### src/rtl/spi_pkg.sv
// Shared types and helpers for the parametrised SPI master.
//   state_t : transfer FSM states
//   MODEx   : SPI mode encodings as {cpol, cpha}
//   cfg_t   : per-transfer configuration latched on start
//   clog2   : ceil(log2(n)), never below 1, for counter/select widths
package spi_pkg;

  typedef enum logic [1:0] {IDLE, SETUP, XFER, HOLD} state_t;

  localparam logic [1:0] MODE0 = 2'b00;
  localparam logic [1:0] MODE1 = 2'b01;
  localparam logic [1:0] MODE2 = 2'b10;
  localparam logic [1:0] MODE3 = 2'b11;

  typedef struct packed {
    logic [1:0] mode;       // {cpol, cpha}
    logic       lsb_first;
  } cfg_t;

  function automatic int clog2(input int n);
    int r;
    r = 0;
    while ((1 << r) < n) r++;
    return (r < 1) ? 1 : r;
  endfunction

endpackage

### src/rtl/spi_master_param_clkgen.sv
// SCLK timing generator.
//   clk, reset : system clock, synchronous active-high reset
//   en         : FSM is outside IDLE; the divider runs only while set
//   setup/xfer : FSM is in SETUP / XFER
//   tick       : last clk cycle of the current CLK_DIV-long period
//   lead_stb   : SCLK must toggle to its leading (active) level this edge
//   trail_stb  : SCLK must toggle back to its idle level this edge
//   last_edge  : trail_stb of the final trailing edge of the word
//   xfer_done  : final XFER half-period ends on this edge
module spi_clkgen
  import spi_pkg::*;
#(
  parameter int DATA_W  = 8,
  parameter int CLK_DIV = 2
) (
  input  logic clk,
  input  logic reset,
  input  logic en,
  input  logic setup,
  input  logic xfer,
  output logic tick,
  output logic lead_stb,
  output logic trail_stb,
  output logic last_edge,
  output logic xfer_done
);

  localparam int DW   = clog2(CLK_DIV);
  localparam int HW   = clog2(2 * DATA_W) + 1;
  localparam int LAST = 2 * DATA_W - 1;

  logic [DW-1:0] div_cnt;
  logic [HW-1:0] half_cnt;
  logic          more;

  always_ff @(posedge clk) begin
    if (reset || !en || tick) div_cnt <= '0;
    else                      div_cnt <= div_cnt + 1'b1;

    if (reset || !xfer) half_cnt <= '0;
    else if (tick)      half_cnt <= half_cnt + 1'b1;
  end

  assign tick = en && (div_cnt == DW'(CLK_DIV - 1));

  // The edge ending half-period h starts half-period h+1, i.e. toggle h+2.
  // Toggle 1 (leading) is issued by the end of SETUP; the end of the last
  // half-period issues no toggle and moves the FSM to HOLD.
  assign more      = half_cnt < HW'(LAST);
  assign lead_stb  = tick && (setup || (xfer && half_cnt[0] && more));
  assign trail_stb = tick && xfer && !half_cnt[0] && more;
  assign last_edge = trail_stb && (half_cnt == HW'(LAST - 1));
  assign xfer_done = tick && xfer && !more;

endmodule

### src/rtl/spi_master_param.sv
// Parametrised full-duplex SPI master.
//   clk, reset          : system clock, synchronous active-high reset
//   start               : transfer request, honoured only while !busy
//   din, ss_sel         : word and slave index, latched on accept
//   cpol, cpha          : SPI mode, latched on accept
//   lsb_first           : bit order, latched on accept
//   miso                : serial input (sampled directly in clk domain)
//   mosi, sclk, ss_n    : SPI bus outputs (ss_n active low)
//   dout                : last received word, updated with done
//   busy                : transfer in progress
//   done                : one-cycle end-of-transfer pulse
module spi_master_param
  import spi_pkg::*;
#(
  parameter int DATA_W  = 8,
  parameter int CLK_DIV = 2,
  parameter int NUM_SS  = 4,
  parameter int SEL_W   = 2
) (
  input  logic              clk,
  input  logic              reset,
  input  logic              start,
  input  logic [DATA_W-1:0] din,
  input  logic [SEL_W-1:0]  ss_sel,
  input  logic              cpol,
  input  logic              cpha,
  input  logic              lsb_first,
  input  logic              miso,
  output logic              mosi,
  output logic              sclk,
  output logic [NUM_SS-1:0] ss_n,
  output logic [DATA_W-1:0] dout,
  output logic              busy,
  output logic              done
);

  state_t            state, state_nxt;
  cfg_t              cfg_q;
  logic [SEL_W-1:0]  sel_q;
  logic [DATA_W-1:0] tx_sh, rx_sh, tx_nxt;
  logic              tick, lead_stb, trail_stb, last_edge, xfer_done;
  logic              accept, cpha_q, samp_stb, shift_stb;

  spi_clkgen #(.DATA_W(DATA_W), .CLK_DIV(CLK_DIV)) u_clkgen (
    .clk       (clk),
    .reset     (reset),
    .en        (state != IDLE),
    .setup     (state == SETUP),
    .xfer      (state == XFER),
    .tick      (tick),
    .lead_stb  (lead_stb),
    .trail_stb (trail_stb),
    .last_edge (last_edge),
    .xfer_done (xfer_done)
  );

  always_ff @(posedge clk) begin
    if (reset) state <= IDLE;
    else       state <= state_nxt;
  end

  always_comb begin
    state_nxt = state;
    accept    = 1'b0;
    case (state)
      IDLE:    if (start) begin state_nxt = SETUP; accept = 1'b1; end
      SETUP:   if (tick) state_nxt = XFER;
      XFER:    if (xfer_done) state_nxt = HOLD;
      HOLD:    if (tick) state_nxt = IDLE;
      default: state_nxt = IDLE;
    endcase
  end

  assign cpha_q = (cfg_q.mode == MODE1) || (cfg_q.mode == MODE3);

  // cpha=0: sample on leading, shift on trailing (none after the last one).
  // cpha=1: sample on trailing, shift on leading; the SETUP leading edge is
  // skipped because the first bit was already driven at accept.
  assign samp_stb  = cpha_q ? trail_stb : lead_stb;
  assign shift_stb = cpha_q ? (lead_stb && state == XFER)
                            : (trail_stb && !last_edge);
  assign tx_nxt    = cfg_q.lsb_first ? (tx_sh >> 1) : (tx_sh << 1);

  always_ff @(posedge clk) begin
    if (reset) begin
      cfg_q <= '0;
      sel_q <= '0;
      tx_sh <= '0;
      rx_sh <= '0;
      mosi  <= 1'b0;
      sclk  <= 1'b0;
      dout  <= '0;
      done  <= 1'b0;
    end else begin
      done <= 1'b0;
      if (accept) begin
        cfg_q <= '{mode: {cpol, cpha}, lsb_first: lsb_first};
        sel_q <= ss_sel;
        tx_sh <= din;
        rx_sh <= '0;
        mosi  <= lsb_first ? din[0] : din[DATA_W-1];
        sclk  <= cpol;
      end else begin
        if (lead_stb || trail_stb) sclk <= ~sclk;
        else if (state == IDLE)    sclk <= cfg_q.mode[1];
        if (shift_stb) begin
          tx_sh <= tx_nxt;
          mosi  <= cfg_q.lsb_first ? tx_nxt[0] : tx_nxt[DATA_W-1];
        end
        if (samp_stb)
          rx_sh <= cfg_q.lsb_first ? {miso, rx_sh[DATA_W-1:1]}
                                   : {rx_sh[DATA_W-2:0], miso};
        if (state == HOLD && tick) begin
          done <= 1'b1;
          dout <= rx_sh;
        end
      end
    end
  end

  assign busy = (state != IDLE);

  // Out-of-range selects simply match no line.
  for (genvar i = 0; i < NUM_SS; i++) begin : g_ss
    assign ss_n[i] = !(busy && (sel_q == SEL_W'(i)));
  end

endmodule
### config.mk
export PLATFORM = asap7
export DESIGN_NAME = spi_master_param
export DESIGN_NICKNAME = d
export VERILOG_FILES = /design/src/rtl/spi_pkg.sv /design/src/rtl/spi_master_param_clkgen.sv /design/src/rtl/spi_master_param.sv
export SDC_FILE = /design/constraint.sdc
export NUM_CORES = 1
export LEC_CHECK = 0
export ABC_CLOCK_PERIOD_IN_PS = 301
export BUFFER_PORTS_ARGS = -buffer_cell BUFx2_ASAP7_75t_R
export CAP_MARGIN = 25
export CORE_UTILIZATION = 46
export CORNER = TC
export CTS_CLUSTER_DIAMETER = 25
export CTS_CLUSTER_SIZE = 30
export DETAILED_ROUTE_END_ITERATION = 7
export GPL_ROUTABILITY_DRIVEN = 0
export GPL_TIMING_DRIVEN = 0
export PLACE_DENSITY = 0.77
export SYNTH_ARGS = -nofsm -noshare
export SYNTH_HDL_FRONTEND = slang
export SYNTH_SLANG_ARGS = --single-unit
### constraint.sdc
# times in ps, capacitances in fF
create_clock -name clk -period 301 [get_ports clk]
set_clock_uncertainty 5 [all_clocks]
set_input_delay 30.1 -clock clk [delete_from_list [all_inputs] [get_ports clk]]
set_output_delay 30.1 -clock clk [all_outputs]
set_load 10 [all_outputs]
==> results.json, run 1 <==
{
  "die_w_um": 10.14,
  "vias": 2241,
  "final_nets": 310,
  "cp_max_fo": 10,
  "grt_first_pass_wirelength_um": 937,
  "timing.final.crit_share": 0.9528,
  "cp_common_cell": "INVx1",
  "drtIter0Drc": 48,
  "antenna_left": 0,
  "synth_top_area_cell": "DFFHQNx1",
  "tightest_slew_ps": 53.43,
  "seq_power_share": 0.460,
  "cts_tree": "built",
  "cp.arrival_ps": 252,
  "fp-row-count": 29,
  "slew_headroom": 0.8330,
  "crit_type": "reg -> out",
  "crit_cells": 6,
  "postCtsSetupBuffers": 0,
  "first_global_vias": 2102,
  "ys_top_cells_by_area": "DFFHQNx1 38%, OA211x2 15%, NAND2x1 8.9%, INVx1 5.6%, OR3x1 4.6%",
  "yosysWarnings": 1,
  "grt_usage": 0.07095,
  "clkTransAtPathRegs_ps": 42,
  "fmax_ghz": 3.487,
  "port-buffer-count": 32,
  "numCtsBuffers": 5,
  "final-setup-viol-count": 0,
  "clock_latency_ps": 56,
  "period_minus_slack_ps": 286.8,
  "power_mw": 0.3732,
  "grt_max_degree": 14,
  "reg2reg_depth": 7,
  "rsz0062_at_grt": "no",
  "combPwrFrac": 0.213,
  "cts_root_buf": "BUFx2",
  "syn_to_final_growth_pct": 18.43,
  "start_util": 0.4802,
  "ys_ff_latch": 40,
  "syn-cell-area_um2": 30.46,
  "cp-start-kind": "register",
  "finalHoldViolations": 0,
  "crit_chain": "BUFx6f, AND2x4, INVx1, AND3x1, INVx1, BUFx3",
  "status": "complete, no violations",
  "required_ps": 266,
  "drt-wirelength-per-cell_um": 1.574,
  "max_stage_delay_ps": 60,
  "p_leak_nw": 33.70,
  "cts.sinks": 40,
  "setup_tns_ps": 0,
  "wirelength_um": 554,
  "syn_inst": 248,
  "worst-path-buf-inv": 4,
  "r2r-end": "rx_sh[7]",
  "power.switching_mw": 0.1047,
  "drv_slew": 0,
  "hold_class": "in -> reg",
  "ys_seq_area_frac": 0.3830,
  "startpoint": "state[1]",
  "cts_max_level": 2,
  "dr.pass1.iters": 3,
  "synthFlopType": "DFFHQNx1",
  "async_reset_ff_frac": 0,
  "hpwl_um": 401.8,
  "drive_gt1_frac": 0.4286,
  "crit_end": "ss_n[0]",
  "core_area_um2": 63.42,
  "diodes": 0,
  "internal_power_mw": 0.2685,
  "synth_cell_types": 29,
  "syn_avg_cell_area_um2": 0.1228,
  "die_y_um": 10.14,
  "dp_cells": 338,
  "netlist.area_leader.share": 0.3830,
  "ios": 33,
  "rr_startpoint": "u_clkgen.half_cnt[0]",
  "clockBufferDepth": 2,
  "p_clk_frac": 0.327,
  "syn_nets": 265,
  "crit_family": "buffers and inverters",
  "fillers": 371,
  "worst_path_max_delay_cell": "DFFHQNx1",
  "hold_slack_ps": 9.833,
  "cp-end-kind": "primary output",
  "dieArea_um2": 102.8,
  "drv_cap": 0,
  "drc": 0,
  "powerDensity_mw_per_mm2": 10350,
  "r2r_slack_ps": 33,
  "swShare": 0.2805,
  "fin_cells": 352,
  "via_per_inst": 6.366,
  "ir_drop_mv": 2.902,
  "globalRouteOverflowTotal": 0,
  "postLayoutCoreUtil": 0.5687
}
[sequential cells by signal (all words and copies together), names as in the netlist, 2 cells and up]
signal,flops
cfg_q,3
sel_q,2
u_clkgen.half_cnt,5
rx_sh,8
dout,8
tx_sh,8
state,2
[cell usage after synthesis, types with 3 or more instances]
library cell,number
DFFHQNx1,40
BUFx6f,3
OR2x2,4
NOR2x1,10
OA211x2,38
OR3x1,16
INVx1,39
AND3x1,11
NAND2x1,31
OA21x2,10
AO21x1,9
BUFx2,9
AND2x2,7
[cell type report]
type / count / area [um2] / share of cell area
timing repair buffer: 38 / 2.785 / 0.07720
tap: 58 / 1.691 / 0.04689
sequential: 40 / 11.66 / 0.3234
multi-input combinational: 154 / 15.72 / 0.4357
clock inverter: 1 / 0.07290 / 0.002021
inverter: 39 / 1.706 / 0.04729
buffer: 15 / 1.429 / 0.03961
clock buffer: 7 / 1.006 / 0.02789
[cells by family (layout without fill, tap and decap cells)]
family | count (synthesis) | count (layout) | synth area share
AND/OR/NAND/NOR | 85 | 85 | 0.2523
AO/OA/AOI/OAI | 66 | 66 | 0.2475
buffers and inverters | 54 | 100 | 0.1010
flip-flops | 40 | 40 | 0.3830
XOR/XNOR | 3 | 3 | 0.01628
[layout by cell type (no fill, tap or decap), types with 2 or more instances in the layout]
cell / instances
OA21x2: 10
XOR2x2: 2
DFFHQNx1: 40
INVx1: 39
AOI21x1: 2
OR3x1: 16
BUFx6f: 4
NOR2x1: 10
OR2x2: 4
BUFx2: 51
BUFx3: 2
NAND2x1: 31
AND2x2: 7
AO21x1: 9
OA211x2: 38
AOI211x1: 2
AND3x1: 11
OAI21x1: 2
[per-stage QoR]
stage,area [um2],setup WS [ps]
after floorplan,30.46,40.82
after global placement,34.48,37.38
after detailed placement,34.48,37.82
after CTS,35.93,4.383
after global routing,36.07,2.347
final,36.07,14.21
[repair_timing]
| action | CTS | global route |
|---|---|---|
| endpoints found under the hold margin | 7 | 1 |
| resized for setup | 0 | 3 |
| hold buffers | 5 | 1 |
| endpoints found under the setup margin | 0 | 1 |
[power groups by stage]
stage / sequential (mW) / combinational (mW) / clock [mW]
2_1_floorplan: 0.178 / 0.0650 / 0
3_3_place_gp: 0.179 / 0.0771 / 0
3_5_place_dp: 0.179 / 0.0775 / 0
4_1_cts: 0.172 / 0.0790 / 0.122
5_1_grt: 0.172 / 0.0836 / 0.127
6_report: 0.172 / 0.0795 / 0.122
[worst min-delay path: stages]
cell      delay (ps)
BUFx2             17
NAND2x1           11
OA211x2           23
AOI211x1           9
[worst min path at each step]
| stage | from | endpoint | slack [ps] | cells past startpoint |
|---|---|---|---|---|
| 4_1_cts | reset | state[0] | 2 | 4 |
| 2_1_floorplan | reset | mosi | 21 | 1 |
| 6_report | din[0] | tx_sh[0] | 10 | 4 |
| 3_5_place_dp | reset | mosi | 47 | 2 |
| 3_3_place_gp | reset | mosi | 46 | 2 |
| 5_1_grt | din[0] | tx_sh[0] | 7 | 4 |
[per-layer routing]
metal	track usage	up-vias	wire (um)
M1	-	922	-
M2	0.1667	1186	228
M3	0.1341	107	262
M4	0.02433	24	45
M5	0.02071	2	18
M6	0	0	0
M7	0	-	0
(Power assumes the default switching activity.)
==> run 2: changes to the inputs <==
Settings changed: RECOVER_POWER set to 50, SYNTH_HIERARCHICAL set to 1, SYNTH_MINIMUM_KEEP_SIZE set to 0.
==> results.json, run 2 <==
{
  "mostFrequentLayoutCells": "43 x BUFx2, 38 x DFFHQNx1, 36 x NAND2x1",
  "wl_m2_um": 234,
  "syn_inst": 255,
  "synth_top_area_cell": "DFFHQNx1",
  "cp_max_fo": 10,
  "drive_gt1_frac": 0.4905,
  "port-buffer-count": 32,
  "synth_most_common_cell": "DFFHQNx1",
  "startpoint": "state[1]",
  "seqCellArea_um2": 11.69,
  "clkTransAtPathRegs_ps": 40,
  "dp_cells": 347,
  "yosysWarnings": 33,
  "vias": 2403,
  "layout_setup_ws_ps": -21.66,
  "drv_slew": 0,
  "ys_ff_latch": 40,
  "start_util": 0.4702,
  "clockBufferDepth": 2,
  "rr_startpoint": "state[1]",
  "ys_seq_area_frac": 0.3731,
  "cts.sinks": 40,
  "hold_path_startpoint": "din[0]",
  "via_per_inst": 6.391,
  "core_area_um2": 66.48,
  "cts_tree": "built",
  "finalHoldViolations": 0,
  "tightest_slew_ps": 64.89,
  "drt-wirelength-per-cell_um": 1.636,
  "hpwl_um": 427.6,
  "fp-row-count": 30,
  "period_minus_slack_ps": 322.7,
  "status": "complete, but fails checks",
  "top_regs": "dout (8), rx_sh (8), tx_sh (8)",
  "grt_first_pass_wirelength_um": 1012,
  "die_w_um": 10.24,
  "design_area_um2": 39.18,
  "multi_input_area_um2": 17.16,
  "syn_avg_cell_area_um2": 0.1226,
  "powerDensity_mw_per_mm2": 9094,
  "syn-cell-area_um2": 31.26,
  "detailed_place.area_um2": 35.97,
  "cp-end-kind": "register",
  "postLayoutCoreUtil": 0.5893,
  "drtIter0Drc": 96,
  "cp-start-kind": "register",
  "p_leak_nw": 40.15,
  "drc": 0,
  "ir_drop_mv": 2.570,
  "violations": "setup timing",
  "wirelength_um": 615,
  "antenna_left": 0,
  "synthFlopType": "DFFHQNx1",
  "syn_to_final_growth_pct": 25.32,
  "cts_max_level": 2,
  "cp.arrival_ps": 361,
  "m3_length_um": 303,
  "slew_headroom": 0.7972,
  "crit_type": "reg -> reg",
  "grt_max_degree": 14,
  "final_nets": 332,
  "grt_usage": 0.07614,
  "dieArea_um2": 104.9,
  "numCtsBuffers": 5,
  "hold_slack_ps": 2.966,
  "required_ps": 339,
  "ys_top_cells_by_area": "DFFHQNx1 37%, OA211x2 11%, NAND2x1 10%, INVx1 5.3%, OA21x2 4.6%",
  "netlist.area_leader.share": 0.3731,
  "final-setup-viol-count": 18,
  "synth_cell_types": 30,
  "fillers": 371,
  "dr.pass1.iters": 4,
  "final_common_cell": "BUFx2",
  "syn_nets": 272,
  "clock_latency_ps": 55,
  "fmax_ghz": 3.099,
  "yosys-top-cells-count": "40 x DFFHQNx1, 38 x INVx1, 37 x NAND2x1, 29 x OA211x2, 15 x AND2x2",
  "ios": 33,
  "cts_root_buf": "BUFx2",
  "drv_cap": 0,
  "rsz0062_at_grt": "yes",
  "async_reset_ff_frac": 0,
  "timing.final.crit_share": 1.072,
  "hold_class": "in -> reg",
  "first_global_vias": 2358,
  "die_y_um": 10.24,
  "globalRouteOverflowTotal": 0,
  "m4_length_um": 54,
  "fin_cells": 376,
  "diodes": 0
}
==> run 2: logic make-up after synthesis <==
| family | count (synthesis) | synth area share |
|---|---|---|
| flops | 40 | 0.3731 |
| xor+xnor | 3 | 0.01539 |
| buf+inv | 53 | 0.09608 |
| simple gates | 93 | 0.2733 |
| compound gates | 66 | 0.2421 |
==> run 2: cell type report <==
cell class	count	area share
multi-input cells	163	0.4380
flip-flops and latches	40	0.2985
repair buffers	53	0.1098
inverters	40	0.05061
well taps	60	0.04466
plain buffers	12	0.03089
clock buffers	7	0.02568
clock inverters	1	0.001861
==> run 2: timing repair <==
action                                  4_1_cts  5_1_grt
setup buffers                                14        3
gates resized for setup                       8        3
pin swaps                                     7        4
endpoints found under the setup margin       18       19
cloned                                        1        0
hold buffers                                  4        0
hold endpoints to repair                      5        0
==> run 2: path summary, 6_finish.rpt <==
check	endpoint	slack (ps)	depth (start not counted)
max	tx_sh[7]	-22	10
min	tx_sh[0]	3	3
max reg2reg	tx_sh[7]	-22	10
min reg2reg	u_clkgen/half_cnt[3]	60	2
==> run 2: power by group <==
| group | leakage (nW) | switching [mW] | internal, mW |
|---|---|---|---|
| Clock | 1.44 | 0.0557 | 0.0651 |
| Sequential | 8.98 | 0.00590 | 0.164 |
| Combinational | 29.7 | 0.0352 | 0.0308 |
==> run 2: critical path, stage by stage, from the launching register on <==
cell,delay (ps)
DFFHQNx2,75
AND2x4,29
INVx6,8
INVx4,7
NOR2x2,12
AND4x2,46
AND2x2,25
OR3x1,19
BUFx6f,22
AO221x2,28
AND4x1,30
==> run 2: metrics by stage <==
| step | setup TNS (ps) | setup slack, ps | power (mW) |
|---|---|---|---|
| final | -240.2 | -21.66 | 0.3563 |
| after global routing | -395.5 | -30.71 | 0.3650 |
| after CTS | -198.5 | -20.68 | 0.3564 |
| after detailed placement | -622.8 | -52.37 | 0.2369 |
| after global placement | -607.7 | -52.67 | 0.2365 |
| after floorplan | -477.0 | -45.20 | 0.2253 |
==> run 2: routing by layer <==
metal / vias up / global-route usage / share of wire
M2: 1248 / 0.1690 / 0.38
M3: 138 / 0.1511 / 0.49
M7: - / 0 / 0
M1: 991 / - / -
M4: 26 / 0.02764 / 0.088
M6: 0 / 0 / 0
M5: 0 / 0.02210 / 0.037
==> run 3: changes to the inputs <==
Settings changed: CORE_ASPECT_RATIO set to 0.75.
==> results.json, run 3 (synthesized netlist as in run 2, its figures left out) <==
{
  "status": "complete, but fails checks",
  "violations": "setup timing",
  "cts.sinks": 40,
  "crit_type": "reg -> reg",
  "core_area_um2": 66.34,
  "fin_cells": 368,
  "wirelength_um": 628,
  "cts_max_level": 2,
  "grt_usage": 0.07408,
  "drtIter0Drc": 89,
  "reg2reg_depth": 10,
  "antenna_left": 0,
  "fmax_ghz": 3.045,
  "die_w_um": 11.52,
  "p_clk_frac": 0.380,
  "grt_max_degree": 14,
  "clockBufferDepth": 2,
  "cp-start-kind": "register",
  "ios": 33,
  "tightest_slew_ps": 71.27,
  "slew_headroom": 0.7773,
  "place_ws_ps": -54.03,
  "globalRouteOverflowTotal": 0,
  "vias": 2439,
  "ir_drop_mv": 3.679,
  "hold_slack_ps": 3.484,
  "grt_first_pass_wirelength_um": 1032,
  "final-setup-viol-count": 17,
  "rsz0062_at_grt": "yes",
  "die_y_um": 9.139,
  "drt-wirelength-per-cell_um": 1.707,
  "seq_power_share": 0.447,
  "hold_class": "in -> reg",
  "mostFrequentLayoutCells": "44 x BUFx2, 38 x DFFHQNx1, 35 x NAND2x1",
  "whs_path_depth": 3,
  "first_global_vias": 2337,
  "period_minus_slack_ps": 328.5,
  "top_regs": "dout (8), rx_sh (8), tx_sh (8)",
  "cp_max_fo": 10,
  "cts_root_buf": "BUFx2",
  "clkTransAtPathRegs_ps": 39,
  "drv_cap": 0,
  "combPwrFrac": 0.173,
  "swShare": 0.2564,
  "cts_tree": "built",
  "powerDensity_mw_per_mm2": 9690,
  "clock_latency_ps": 55,
  "final_nets": 332,
  "dr.pass1.iters": 4,
  "cp-end-kind": "register",
  "finalHoldViolations": 0,
  "dieArea_um2": 105.3,
  "start_util": 0.4712,
  "via_per_inst": 6.628,
  "drv_slew": 0,
  "diodes": 0,
  "cp.arrival_ps": 378,
  "power.switching_mw": 0.09739,
  "internal_power_mw": 0.2825,
  "dp_cells": 339,
  "layout_setup_ws_ps": -27.46,
  "final_common_cell": "BUFx2",
  "drive_gt1_frac": 0.4968,
  "timing.final.crit_share": 1.091,
  "fp-row-count": 26,
  "syn_to_final_growth_pct": 25.42,
  "drc": 0,
  "required_ps": 350,
  "setup_tns_ps": -281.3,
  "port-buffer-count": 32,
  "numCtsBuffers": 5,
  "hpwl_um": 417.2,
  "p_leak_nw": 40.55
}
==> run 3: critical path: stages (launching register included) <==
cell	delay (ps)
DFFHQNx2	79
AND2x4	31
INVx6	9
INVx4	7
NOR2x2	11
AND4x2	46
INVx3	12
OR3x1	33
BUFx6f	23
AO221x1	31
OA211x2	37
==> run 3: repair_timing <==
item	in CTS	in global routing
resized for setup	8	5
pin swaps	6	6
endpoints found under the setup margin	18	27
cloned	2	0
hold endpoints to repair	5	0
hold buffers	4	0
setup buffers	14	3
==> run 3: final timing paths <==
kind	startpoint	slack [ps]	to
worst min register to register	u_clkgen/half_cnt[3]	58	u_clkgen/half_cnt[3]
worst min-delay path	din[0]	3	tx_sh[0]
worst max-delay path	state[1]	-27	tx_sh[1]
worst max register to register	state[1]	-27	tx_sh[1]
==> run 3: power groups by stage <==
stage                     Clock (mW)  Combinational (mW)  Sequential [mW]
after floorplan                    0              0.0491            0.176
after global placement             0              0.0594            0.177
after detailed placement           0              0.0598            0.177
after CTS                      0.145              0.0651            0.170
after global routing           0.149              0.0686            0.170
final                          0.144              0.0659            0.170
==> run 3: metal layers <==
layer  global-route usage  vias up  wire, um
M1                      -      991         -
M6                      0        0         0
M5                0.01606        0        13
M4                0.02937       18        68
M3                 0.1405      148       295
M7                      0        -         0
M2                 0.1743     1282       250
==> run 3: stage by stage <==
step / instance area (um2) / power (mW) / utilization
6_report: 39.21 / 0.3799 / 0.5910
5_1_grt: 39.21 / 0.3877 / 0.5910
4_1_cts: 38.87 / 0.3799 / 0.5859
3_5_place_dp: 35.74 / 0.2368 / 0.5387
3_3_place_gp: 35.74 / 0.2364 / 0.5387
2_1_floorplan: 31.89 / 0.2253 / -
==> run 3: final cells by class <==
| cell class | instances | area [um2] |
|---|---|---|
| Multi-Input combinational cell | 163 | 17.22 |
| Timing Repair Buffer | 54 | 4.330 |
| Buffer | 11 | 1.079 |
| Sequential cell | 40 | 11.69 |
| Inverter | 40 | 2.012 |
| Clock buffer | 8 | 1.356 |
| Fill cell | 351 | 27.13 |
| Tap cell | 52 | 1.516 |
